===== src/rtl/serial_arith_pkg.sv =====
// serial_arith_pkg: shared constants for the serial arithmetic blocks.
//   ST_IDLE/ST_SHIFT/ST_DONE - FSM state encodings
//   DEFAULT_WIDTH            - default operand width
package serial_arith_pkg;
    localparam int DEFAULT_WIDTH = 8;
    localparam logic [1:0] ST_IDLE  = 2'b00;
    localparam logic [1:0] ST_SHIFT = 2'b01;
    localparam logic [1:0] ST_DONE  = 2'b10;
endpackage


===== src/rtl/fa_decoder.sv =====
// fa_decoder: combinational 1-bit full adder.
//   a, b, cin -> sum, carry
module fa_decoder (
    input  logic a,
    input  logic b,
    input  logic cin,
    output logic sum,
    output logic carry
);
    assign sum   = a ^ b ^ cin;
    assign carry = (a & b) | (cin & (a ^ b));
endmodule


===== src/rtl/bit_serial_adder.sv =====
// bit_serial_adder: LSB-first serial adder, one bit per clock, WIDTH+2 cycles per add.
//   clk, rst_n (async, active-low)
//   start, a_in, b_in, cin_in  - request and operands, captured in IDLE
//   busy, done                 - busy high in SHIFT, done one-cycle pulse in DONE
//   sum_out, cout_out          - result and carry, held until the next result
//   ovf_out                    - signed overflow, only when SERIAL_ADD_OVF_EN is defined
module bit_serial_adder
    import serial_arith_pkg::*;
#(
    parameter int WIDTH = DEFAULT_WIDTH
) (
    input  logic             clk,
    input  logic             rst_n,
    input  logic             start,
    input  logic [WIDTH-1:0] a_in,
    input  logic [WIDTH-1:0] b_in,
    input  logic             cin_in,
    output logic             busy,
    output logic             done,
    output logic [WIDTH-1:0] sum_out,
`ifdef SERIAL_ADD_OVF_EN
    output logic             ovf_out,
`endif
    output logic             cout_out
);
    localparam int CW = $clog2(WIDTH) + 1;
    localparam logic [CW-1:0] LAST = CW'(WIDTH - 1);

    logic [1:0]       state;
    logic [WIDTH-1:0] a_sr, b_sr, res;
    logic [CW-1:0]    cnt;
    logic             carry;
    logic             fa_s, fa_c;
    logic [WIDTH-1:0] res_nxt;

    fa_decoder u_fa (
        .a     (a_sr[0]),
        .b     (b_sr[0]),
        .cin   (carry),
        .sum   (fa_s),
        .carry (fa_c)
    );

    assign res_nxt = {fa_s, res[WIDTH-1:1]};
    assign busy    = (state == ST_SHIFT);
    assign done    = (state == ST_DONE);

    always_ff @(posedge clk or negedge rst_n) begin
        if (!rst_n) begin
            state    <= ST_IDLE;
            a_sr     <= '0;
            b_sr     <= '0;
            res      <= '0;
            cnt      <= '0;
            carry    <= 1'b0;
            sum_out  <= '0;
            cout_out <= 1'b0;
`ifdef SERIAL_ADD_OVF_EN
            ovf_out  <= 1'b0;
`endif
        end else begin
            case (state)
                ST_IDLE: if (start) begin
                    a_sr  <= a_in;
                    b_sr  <= b_in;
                    carry <= cin_in;
                    cnt   <= '0;
                    state <= ST_SHIFT;
                end
                ST_SHIFT: begin
                    a_sr  <= a_sr >> 1;
                    b_sr  <= b_sr >> 1;
                    res   <= res_nxt;
                    carry <= fa_c;
                    cnt   <= cnt + 1'b1;
                    // on the MSB cycle the carry flop holds the carry into the MSB
                    if (cnt == LAST) begin
                        state    <= ST_DONE;
                        sum_out  <= res_nxt;
                        cout_out <= fa_c;
`ifdef SERIAL_ADD_OVF_EN
                        ovf_out  <= carry ^ fa_c;
`endif
                    end
                end
                ST_DONE: state <= ST_IDLE;
                default: state <= ST_IDLE;
            endcase
        end
    end
endmodule


===== config.mk =====
export PLATFORM = ihp-sg13g2
export DESIGN_NAME = bit_serial_adder
export DESIGN_NICKNAME = d
export VERILOG_FILES = /design/src/rtl/serial_arith_pkg.sv /design/src/rtl/fa_decoder.sv /design/src/rtl/bit_serial_adder.sv
export SDC_FILE = /design/constraint.sdc
export NUM_CORES = 1
export LEC_CHECK = 0
export ABC_AREA = 1
export BUFFER_PORTS_ARGS = -buffer_cell sg13g2_buf_2
export CAP_MARGIN = 20
export CORE_MARGIN = 24
export CORE_UTILIZATION = 55
export DETAILED_ROUTE_END_ITERATION = 7
export PLACE_DENSITY = 0.85
export SETUP_SLACK_MARGIN = 0.1
export SLEW_MARGIN = 20
export SYNTH_ARGS = -nofsm -noshare
export SYNTH_HDL_FRONTEND = slang
export SYNTH_SLANG_ARGS = --single-unit

===== constraint.sdc =====
create_clock -name clk -period 1.1 [get_ports clk]
set_clock_uncertainty 0.15 [all_clocks]
set_input_delay 0.22 -clock clk [delete_from_list [all_inputs] [get_ports clk]]
set_output_delay 0.22 -clock clk [all_outputs]
set_load 0.01 [all_outputs]

==> flow_summary.json, run 1 <==
{
  "clkSinkCount": 39,
  "clkLatencyLatePin_ps": 220,
  "hold_path.class": "in -> reg",
  "worstReg2RegStart": "state[1]$_DFFE_PN0P_",
  "status": "finished, final reports clean",
  "power_frac_seq_pct": 52.9,
  "vias": 1568,
  "reg2reg_to": "b_sr[3]$_DFFE_PN0P_",
  "routed_wl_mm": 6.85,
  "syn_area_um2": 3210,
  "start_util_pct": 58.5,
  "wire_per_inst_um": 25.8,
  "grt_setup_unrepaired": "yes",
  "grt_pass1_wl_mm": 8.85,
  "ff2ff_setup_slack_ps": 40,
  "numCtsBuffers": 9,
  "first_iter_violations": 66,
  "power_leakage_uw": 0.113,
  "maxCapViolCount": 0,
  "io_pins": 31,
  "hold_slack_ps": 25.6,
  "fin_nets": 287,
  "n_tap_cell": 0,
  "cts_tree": "done",
  "crit_arrival_ps": 1000,
  "synth_top_area_share_pct": 59.6,
  "cts_buffer_depth": 2,
  "drive_gt1_share_pct": 41.0,
  "period_share_pct": 96.8,
  "syn_avg_cell_area_um2": 16.2,
  "rr_worst_depth": 7,
  "routed_via_density": 5.89,
  "irDropWorstVdd_mv": 10.1,
  "coreArea_um2": 5480,
  "drcViolationCount": 0,
  "syn2layout_area_growth_pct": 33.7,
  "min_from": "a_in[7]",
  "hold_depth": 3,
  "synth-seq-area-share_pct": 59.6,
  "drt-pass1-iter-count": 4,
  "fmax_ghz": 0.939,
  "finalCriticalPeriod_ps": 1060,
  "hold_viol": 0,
  "fp.dieW_um": 124,
  "endpoint_kind": "flop",
  "drv_fanout": 0,
  "slew-limit-headroom_pct": 89.7,
  "cts_htree_levels": 3,
  "critPathMaxFanout": 8,
  "combPwrFrac_pct": 37.0,
  "p_clk_share_pct": 10.1,
  "switching_power_uw": 1710,
  "die_area_um2": 15500,
  "root_buffer": "buf_4",
  "grt_pass1_vias": 1468,
  "antennaDiodeCount": 0,
  "clkTransAtPathRegs_ps": 40,
  "ys_types": 15,
  "crit_required_ps": 1040,
  "ant_nets": 0,
  "grt_max_degree": 9,
  "track_usage_pct": 5.11,
  "critPathKind": "reg -> reg",
  "synth_nets": 218,
  "critPathLaunchType": "flop",
  "setup-tns-final_ps": 0,
  "grt-ovfl-total": 0,
  "synth_area_leaders": "dfrbpq_1 60%, nand2_1 11%, a21oi_1 9.3%, nor2_1 5.7%, nor2b_1 3.4%",
  "dp_hpwl_mm": 4.04,
  "synthesis.instances": 198,
  "setup_viol_count_final": 0,
  "antenna_found_initial": 0,
  "synth_warnings": 1,
  "place_congestion": 0.502,
  "power_density_nw_per_um2": 1400,
  "synth_largest_area_cell": "dfrbpq_1",
  "hold_end": "a_sr[7]$_DFFE_PN0P_",
  "worst_slew_pin_slew_ps": 258,
  "p_int_uw": 4310,
  "synth_seq_cells": 39,
  "die-height_um": 124,
  "io_buffers": 30,
  "rows": 19,
  "swShare_pct": 28.4,
  "startpoint": "state[1]$_DFFE_PN0P_",
  "slew_viol_final": 0
}
logic make-up after synthesis:
group	share of synthesized area [%]
xor gates and xnor gates	0.452
buffers and inverters	5.83
DFF	59.6
AOI/OAI and AO/OA	11.3
and+or+nand+nor	22.9
registers in the layout, summed over array words and instances, names as in the netlist:
| register | count |
|---|---|
| cout_out | 1 |
| a_sr | 8 |
| state | 2 |
| sum_out | 8 |
| res | 7 |
| carry | 1 |
| cnt | 4 |
| b_sr | 8 |
power groups by stage:
stage | logic, uW | registers [uW] | clock network (uW)
final | 2230 | 3180 | 605
after floorplan | 975 | 3090 | 0
after global placement | 1390 | 3110 | 0
after detailed placement | 1440 | 3120 | 0
after global routing | 2420 | 3230 | 662
after CTS | 1710 | 3120 | 608
stage by stage:
stage / setup WS [ps] / area, um^2 / instances / utilization [%] / total power, uW
after global routing: -38.4 / 4290 / 266 / 78.2 / 6310
after floorplan: 161 / 3210 / 198 / - / 4060
after detailed placement: 14.5 / 3590 / 241 / 65.5 / 4560
after global placement: 34.1 / 3590 / 241 / 65.5 / 4500
final: 35.2 / 4290 / 266 / 78.2 / 6010
after CTS: 57.4 / 3940 / 257 / 72.0 / 5440
synthesized netlist by cell type, drive strengths merged:
cell,instances
nor2b,12
xnor2,1
inv,15
nor2,25
a21oi,33
nand3,7
o21ai,7
nor3,1
dfrbpq,39
nand2,49
buf,9
worst max path at each step:
stage                                      to  slack, ps  depth (start not counted)
after floorplan           a_sr[0]$_DFFE_PN0P_        160                          7
after global placement     cnt[1]$_DFFE_PN0P_         30                          8
after detailed placement   cnt[1]$_DFFE_PN0P_         10                          7
after CTS                                busy         60                          4
after global routing      b_sr[3]$_DFFE_PN0P_        -40                          6
final                     b_sr[3]$_DFFE_PN0P_         40                          7
layer usage:
metal	global-route usage, %	up-vias	routed length (um)
Metal3	7.62	61	2660
Metal2	13.4	699	3800
Metal4	0.119	0	383
Metal1	-	808	-
Metal5	0	-	0
critical path: stages (launching register included):
cell and delay, ps:
dfrbpq_2 190, inv_4 30, nand2_2 120, nand2_2 130, buf_2 120, buf_8 90, nor2_2 30, a21oi_1 80
cell type report:
| type | instances | area (um^2) |
|---|---|---|
| multi-input combinational | 135 | 1280 |
| fill | 212 | 1190 |
| inverter | 15 | 98.0 |
| clock inverter | 1 | 5.44 |
| sequential | 39 | 1920 |
| clock buffer | 9 | 131 |
| timing repair buffer | 67 | 862 |
cell usage in the layout (no fill, tap or decap), types with 3 or more instances in the layout:
cell and count:
nand3_1 7, a21oi_2 9, a21oi_1 24, nand2_1 35, buf_1 17, o21ai_1 7
buf_4 12, nand2_2 14, dfrbpq_2 3, nor2b_1 8, nor2b_2 4, buf_8 11
inv_4 3, inv_1 13, nor2_1 9, buf_2 33, nor2_2 16, dfrbpq_1 36
buf_16 3
what timing repair did:
item                                    4_1_cts  5_1_grt
setup buffers                                 6        9
hold buffers                                  0        0
endpoints found under the setup margin       29       37
pin swaps                                    10        9
gates resized for setup                      34       48
endpoints found under the hold margin         0        0
Note: power is estimated with default switching activity, not from simulation.
==> run 2, diff against run 1 <==
--- a/config.mk
+++ b/config.mk
@@ -7,7 +7,6 @@
 export LEC_CHECK = 0
 export ABC_AREA = 1
 export BUFFER_PORTS_ARGS = -buffer_cell sg13g2_buf_2
-export CAP_MARGIN = 20
 export CORE_MARGIN = 24
 export CORE_UTILIZATION = 55
 export DETAILED_ROUTE_END_ITERATION = 7
==> constraint.sdc (replaced) <==
create_clock -name clk -period 1.09 [get_ports clk]
set_clock_uncertainty 0.15 [all_clocks]
set_input_delay 0.218 -clock clk [delete_from_list [all_inputs] [get_ports clk]]
set_output_delay 0.218 -clock clk [all_outputs]
set_load 0.01 [all_outputs]
==> run 2 against run 1 <==
- wire length is 9.8% lower
- utilization decreased by 0.46 points
- clock-buffer cell count unchanged
- register-to-register slack about the same
- worst hold slack got worse by 5.7 ps
- clock power hardly changed
- power is 0.73% higher
- final cell count decreased by 2.6%
- critical path type unchanged
- largest cell class unchanged
- highest routed layer unchanged
==> flow_summary.json, run 2 (synthesis gave the netlist of run 1 again) <==
{
  "status": "finished, final reports clean",
  "period_share_pct": 95.7,
  "fmax_ghz": 0.959,
  "multiInputGateArea_um2": 1270,
  "seqCellArea_um2": 1910,
  "grt_pass1_vias": 1471,
  "crit_required_ps": 1040,
  "setup_ws_ps": 47.3,
  "dpl_cell_area_um2": 3640,
  "mostFrequentLayoutCell": "nand2_1",
  "cts_buffer_depth": 2,
  "critPathLaunchType": "flop",
  "clkSinkCount": 39,
  "routed_via_density": 5.83,
  "fp.dieW_um": 124,
  "antennaDiodeCount": 0,
  "irDropWorstVdd_mv": 10.6,
  "cp_num_buf_inv": 2,
  "worst_slew_pin_slew_ps": 131,
  "dp_hpwl_mm": 4.14,
  "place_congestion": 0.499,
  "io_buffers": 30,
  "maxCapViolCount": 0,
  "rows": 19,
  "hold_path.class": "in -> reg",
  "grt_setup_unrepaired": "yes",
  "path_delay_family": "simple AND/OR/NAND/NOR gates",
  "hold_viol": 0,
  "crit_arrival_ps": 1000,
  "swShare_pct": 27.1,
  "fill_cells": 204,
  "slew-limit-headroom_pct": 94.8,
  "clkTransAtPathRegs_ps": 40,
  "p_clk_share_pct": 10.0,
  "wire_per_inst_um": 23.9,
  "drive_gt1_share_pct": 40.2,
  "start_util_pct": 58.5,
  "grt_pass1_wl_mm": 8.53,
  "die-height_um": 124,
  "setup-tns-final_ps": 0,
  "fin_util_pct": 77.8,
  "layout_common_cells": "46 x nand2_1, 37 x dfrbpq_1, 34 x buf_2, 20 x nor2_1, 18 x a21oi_2",
  "fin_nets": 280,
  "n_tap_cell": 0,
  "routed_wl_mm": 6.18,
  "numCtsBuffers": 9,
  "die_area_um2": 15500,
  "power_frac_seq_pct": 52.3,
  "coreArea_um2": 5480,
  "cpMaxStageDelayCell": "dfrbpq_2",
  "drcViolationCount": 0,
  "track_usage_pct": 4.92,
  "drv_fanout": 0,
  "ant_nets": 0,
  "critPathKind": "reg -> reg",
  "critPathMaxFanout": 8,
  "finalCriticalPeriod_ps": 1040,
  "grt-ovfl-total": 0,
  "p_int_uw": 4410,
  "antenna_found_initial": 0,
  "power_density_nw_per_um2": 1420,
  "path_cells": "nand2_2 > buf_1 > nor3_2 > buf_8 > nand2_1 > nand2_1",
  "syn2layout_area_growth_pct": 32.9,
  "io_pins": 31,
  "power_leakage_uw": 0.118,
  "fin_area_um2": 4260,
  "setup_viol_count_final": 0,
  "root_buffer": "buf_4",
  "vias": 1511,
  "switching_power_uw": 1640,
  "reg_top3": "a_sr x8, b_sr x8, sum_out x8",
  "slew_viol_final": 0,
  "cts_htree_levels": 3,
  "grt_max_degree": 9,
  "hold_buffers": 0,
  "clkLatencyLatePin_ps": 220,
  "path_common_cell": "nand2_1",
  "cts_tree": "done",
  "place_ws_ps": 17.6,
  "first_iter_violations": 98,
  "endpoint_kind": "flop",
  "drt-pass1-iter-count": 4,
  "worst_path_largest_cell_delay_ps": 210,
  "combPwrFrac_pct": 37.7
}
==> run 2: cell types whose count changed in the layout (fill, tap and decap cells not counted), sizes merged <==
cell and delta:
buf -7
==> run 2: final timing paths <==
kind                                         from                     end  cells after the start  slack [ps]
hold / removal                            a_in[7]     a_sr[7]$_DFFE_PN0P_                      3          20
setup / recovery             state[0]$_DFFE_PN0P_  sum_out[7]$_DFFE_PN0P_                      6          50
min in group asynchronous                   rst_n  sum_out[3]$_DFFE_PN0P_                      1         110
setup reg to reg             state[0]$_DFFE_PN0P_  sum_out[7]$_DFFE_PN0P_                      6          50
hold reg to reg            sum_out[1]$_DFFE_PN0P_  sum_out[1]$_DFFE_PN0P_                      2         140
max in group asynchronous                   rst_n     a_sr[6]$_DFFE_PN0P_                      2         480
==> run 2: worst reg2reg max path, stage by stage, from the launching register on <==
cell and delay, ps:
dfrbpq_2 210, nand2_2 120, buf_1 110, nor3_2 110, buf_8 120, nand2_1 70, nand2_1 40
==> run 2: repair_timing <==
| action | CTS | global route |
|---|---|---|
| setup endpoints to repair | 36 | 35 |
| hold endpoints to repair | 0 | 0 |
| setup buffers | 4 | 2 |
| resized for setup | 24 | 47 |
| pin swaps | 3 | 11 |
==> run 2: routing by layer <==
metal	wire [um]	GRT usage, %
Metal5	0	0
Metal4	191	0
Metal3	2520	8.03
Metal2	3470	12.1
==> run 2: area by class of cell <==
cell class | instances | area share, %
sequential | 39 | 44.9
timing repair buffer | 60 | 20.0
inverter | 15 | 2.17
multi-input combinational | 135 | 29.7
clock buffer | 9 | 3.07
clock inverter | 1 | 0.128
==> run 2: through the flow <==
step                      power [uW]  hold slack, ps  std cells
after global routing            6380            9.90        259
final                           6060            19.9        259
after detailed placement        4630             129        243
after floorplan                 4100             118        198
after CTS                       5420            8.89        257
after global placement          4560             127        243
==> run 2: power by group through the flow <==
stage / Combinational, uW / Clock (uW) / Sequential, uW
after floorplan: 984 / 0 / 3120
after global placement: 1410 / 0 / 3150
after detailed placement: 1480 / 0 / 3150
after CTS: 1660 / 612 / 3140
after global routing: 2480 / 670 / 3220
final: 2280 / 605 / 3170
==> run 3, diff against run 2 <==
--- a/config.mk
+++ b/config.mk
@@ -7,11 +7,12 @@
 export LEC_CHECK = 0
 export ABC_AREA = 1
 export BUFFER_PORTS_ARGS = -buffer_cell sg13g2_buf_2
-export CORE_MARGIN = 24
+export CORE_MARGIN = 17
 export CORE_UTILIZATION = 55
 export DETAILED_ROUTE_END_ITERATION = 7
 export PLACE_DENSITY = 0.85
 export SETUP_SLACK_MARGIN = 0.1
+export SKIP_LAST_GASP = 1
 export SLEW_MARGIN = 20
 export SYNTH_ARGS = -nofsm -noshare
 export SYNTH_HDL_FRONTEND = slang
==> run 3 against run 2 <==
- non-clock buffer count up 8
- highest routed layer unchanged
- utilization up 0.63 points
- critical path depth decreased by 1
- critical endpoint unchanged
- final cell count up 3.1%
- critical path type unchanged
- global-route usage grew 1.5 points
- sequential share of layout area rose by 0.051 points
==> flow_summary.json, run 3 (synthesis gave the netlist of run 1 again) <==
{
  "antennaDiodeCount": 0,
  "routed_wl_mm": 6.85,
  "slew-limit-headroom_pct": 90.6,
  "clkTransAtPathRegs_ps": 50,
  "grt_pass1_vias": 1494,
  "fin_cells": 267,
  "die_area_um2": 12200,
  "cts_buffer_depth": 2,
  "io_buffers": 30,
  "grt_max_degree": 9,
  "numCtsBuffers": 9,
  "crit_required_ps": 1040,
  "critPathMaxFanout": 8,
  "vias": 1607,
  "fin_area_um2": 4270,
  "coreArea_um2": 5450,
  "rows": 19,
  "power_leakage_uw": 0.113,
  "hold_buffers": 0,
  "cts_tree": "done",
  "reg_top3": "a_sr x8, b_sr x8, sum_out x8",
  "cts_htree_levels": 3,
  "dp_hpwl_mm": 3.88,
  "worst_slew_pin_slew_ps": 235,
  "antenna_found_initial": 0,
  "critPathKind": "reg -> reg",
  "crit_arrival_ps": 1030,
  "grt_pass1_wl_mm": 8.80,
  "setup-tns-final_ps": 0,
  "slew_viol_final": 0,
  "grt_setup_unrepaired": "yes",
  "irDropWorstVdd_mv": 10.5,
  "fmax_ghz": 0.922,
  "period_share_pct": 99.5,
  "drv_fanout": 0,
  "fp.dieW_um": 110,
  "clkLatencyLatePin_ps": 220,
  "ant_nets": 0,
  "first_iter_violations": 152,
  "dpl_cell_area_um2": 3620,
  "routed_via_density": 6.02,
  "hold_slack_ps": 22.9,
  "drcViolationCount": 0,
  "power_density_nw_per_um2": 1440,
  "root_buffer": "buf_4",
  "hold_viol": 0,
  "die-height_um": 110,
  "finalCriticalPeriod_ps": 1080,
  "maxCapViolCount": 0,
  "wl_metal4_um": 359,
  "grt-ovfl-total": 0,
  "hold_path.class": "in -> reg",
  "n_tap_cell": 0,
  "setup_viol_count_final": 0,
  "fin_nets": 288,
  "mostFrequentLayoutCell": "buf_2",
  "clkSinkCount": 39,
  "endpoint_kind": "flop",
  "syn2layout_area_growth_pct": 33.1,
  "dp.cells": 243,
  "critPathLaunchType": "flop",
  "track_usage_pct": 6.46,
  "drt-pass1-iter-count": 4,
  "metal3WireLength_mm": 2.65,
  "place_congestion": 0.459,
  "drt-metal2-wl_mm": 3.84,
  "drive_gt1_share_pct": 40.1,
  "layout_common_cells": "38 x buf_2, 34 x dfrbpq_1, 31 x nand2_1, 23 x a21oi_1, 22 x nor2_1",
  "io_pins": 31,
  "wire_per_inst_um": 25.7,
  "start_util_pct": 58.9,
  "status": "finished, final reports clean"
}
run 3: repair_timing:
item / CTS / global route
gates resized for setup: 32 / 39
pin swaps: 10 / 8
setup buffers: 5 / 9
setup endpoints to repair: 34 / 36
gates cloned: 0 / 0
run 3: worst max-delay path: stages, from the launching register on:
cell,delay [ps]
dfrbpq_2,210
nand3_1,170
nor3_2,190
buf_8,150
nand2_2,60
nand2_2,40
run 3: layer usage:
| metal | up-vias | GRT usage [%] | share of wire, % |
|---|---|---|---|
| Metal3 | 68 | 10.2 | 39 |
| Metal1 | 803 | - | - |
| Metal2 | 736 | 16.4 | 56 |
| Metal5 | - | 0 | 0 |
| Metal4 | 0 | 0 | 5.2 |
run 3: stage by stage:
step	utilization, %	power, uW	worst slack (ps)
after global placement	66.5	4590	36.0
after detailed placement	66.5	4650	-3.94
after global routing	78.4	6470	-35.3
after floorplan	-	4100	151
final	78.4	6160	5.38
after CTS	72.9	5560	53.3
run 3: final cells by class:
cell class,count,area (um^2)
timing repair buffer,68,871
inverter,15,94.3
sequential,39,1920
fill,204,1180
clock buffer,9,131
clock inverter,1,5.44
multi-input combinational,135,1250
run 3: worst paths after layout:
path | startpoint | to | slack, ps | cells past startpoint
min in group asynchronous | rst_n | a_sr[3]$_DFFE_PN0P_ | 60 | 1
worst min register to register | sum_out[5]$_DFFE_PN0P_ | sum_out[5]$_DFFE_PN0P_ | 150 | 2
max in group asynchronous | rst_n | sum_out[2]$_DFFE_PN0P_ | 400 | 3
worst max-delay path | cnt[0]$_DFFE_PN0P_ | sum_out[7]$_DFFE_PN0P_ | 5 | 5
worst min-delay path | b_in[7] | b_sr[7]$_DFFE_PN0P_ | 20 | 3
worst max register to register | cnt[0]$_DFFE_PN0P_ | sum_out[7]$_DFFE_PN0P_ | 5 | 5
run 3: report_power, final:
group | internal [uW] | total, uW | switching [uW]
clock network | 305 | 622 | 317
logic | 1220 | 2340 | 1120
registers | 2900 | 3190 | 290
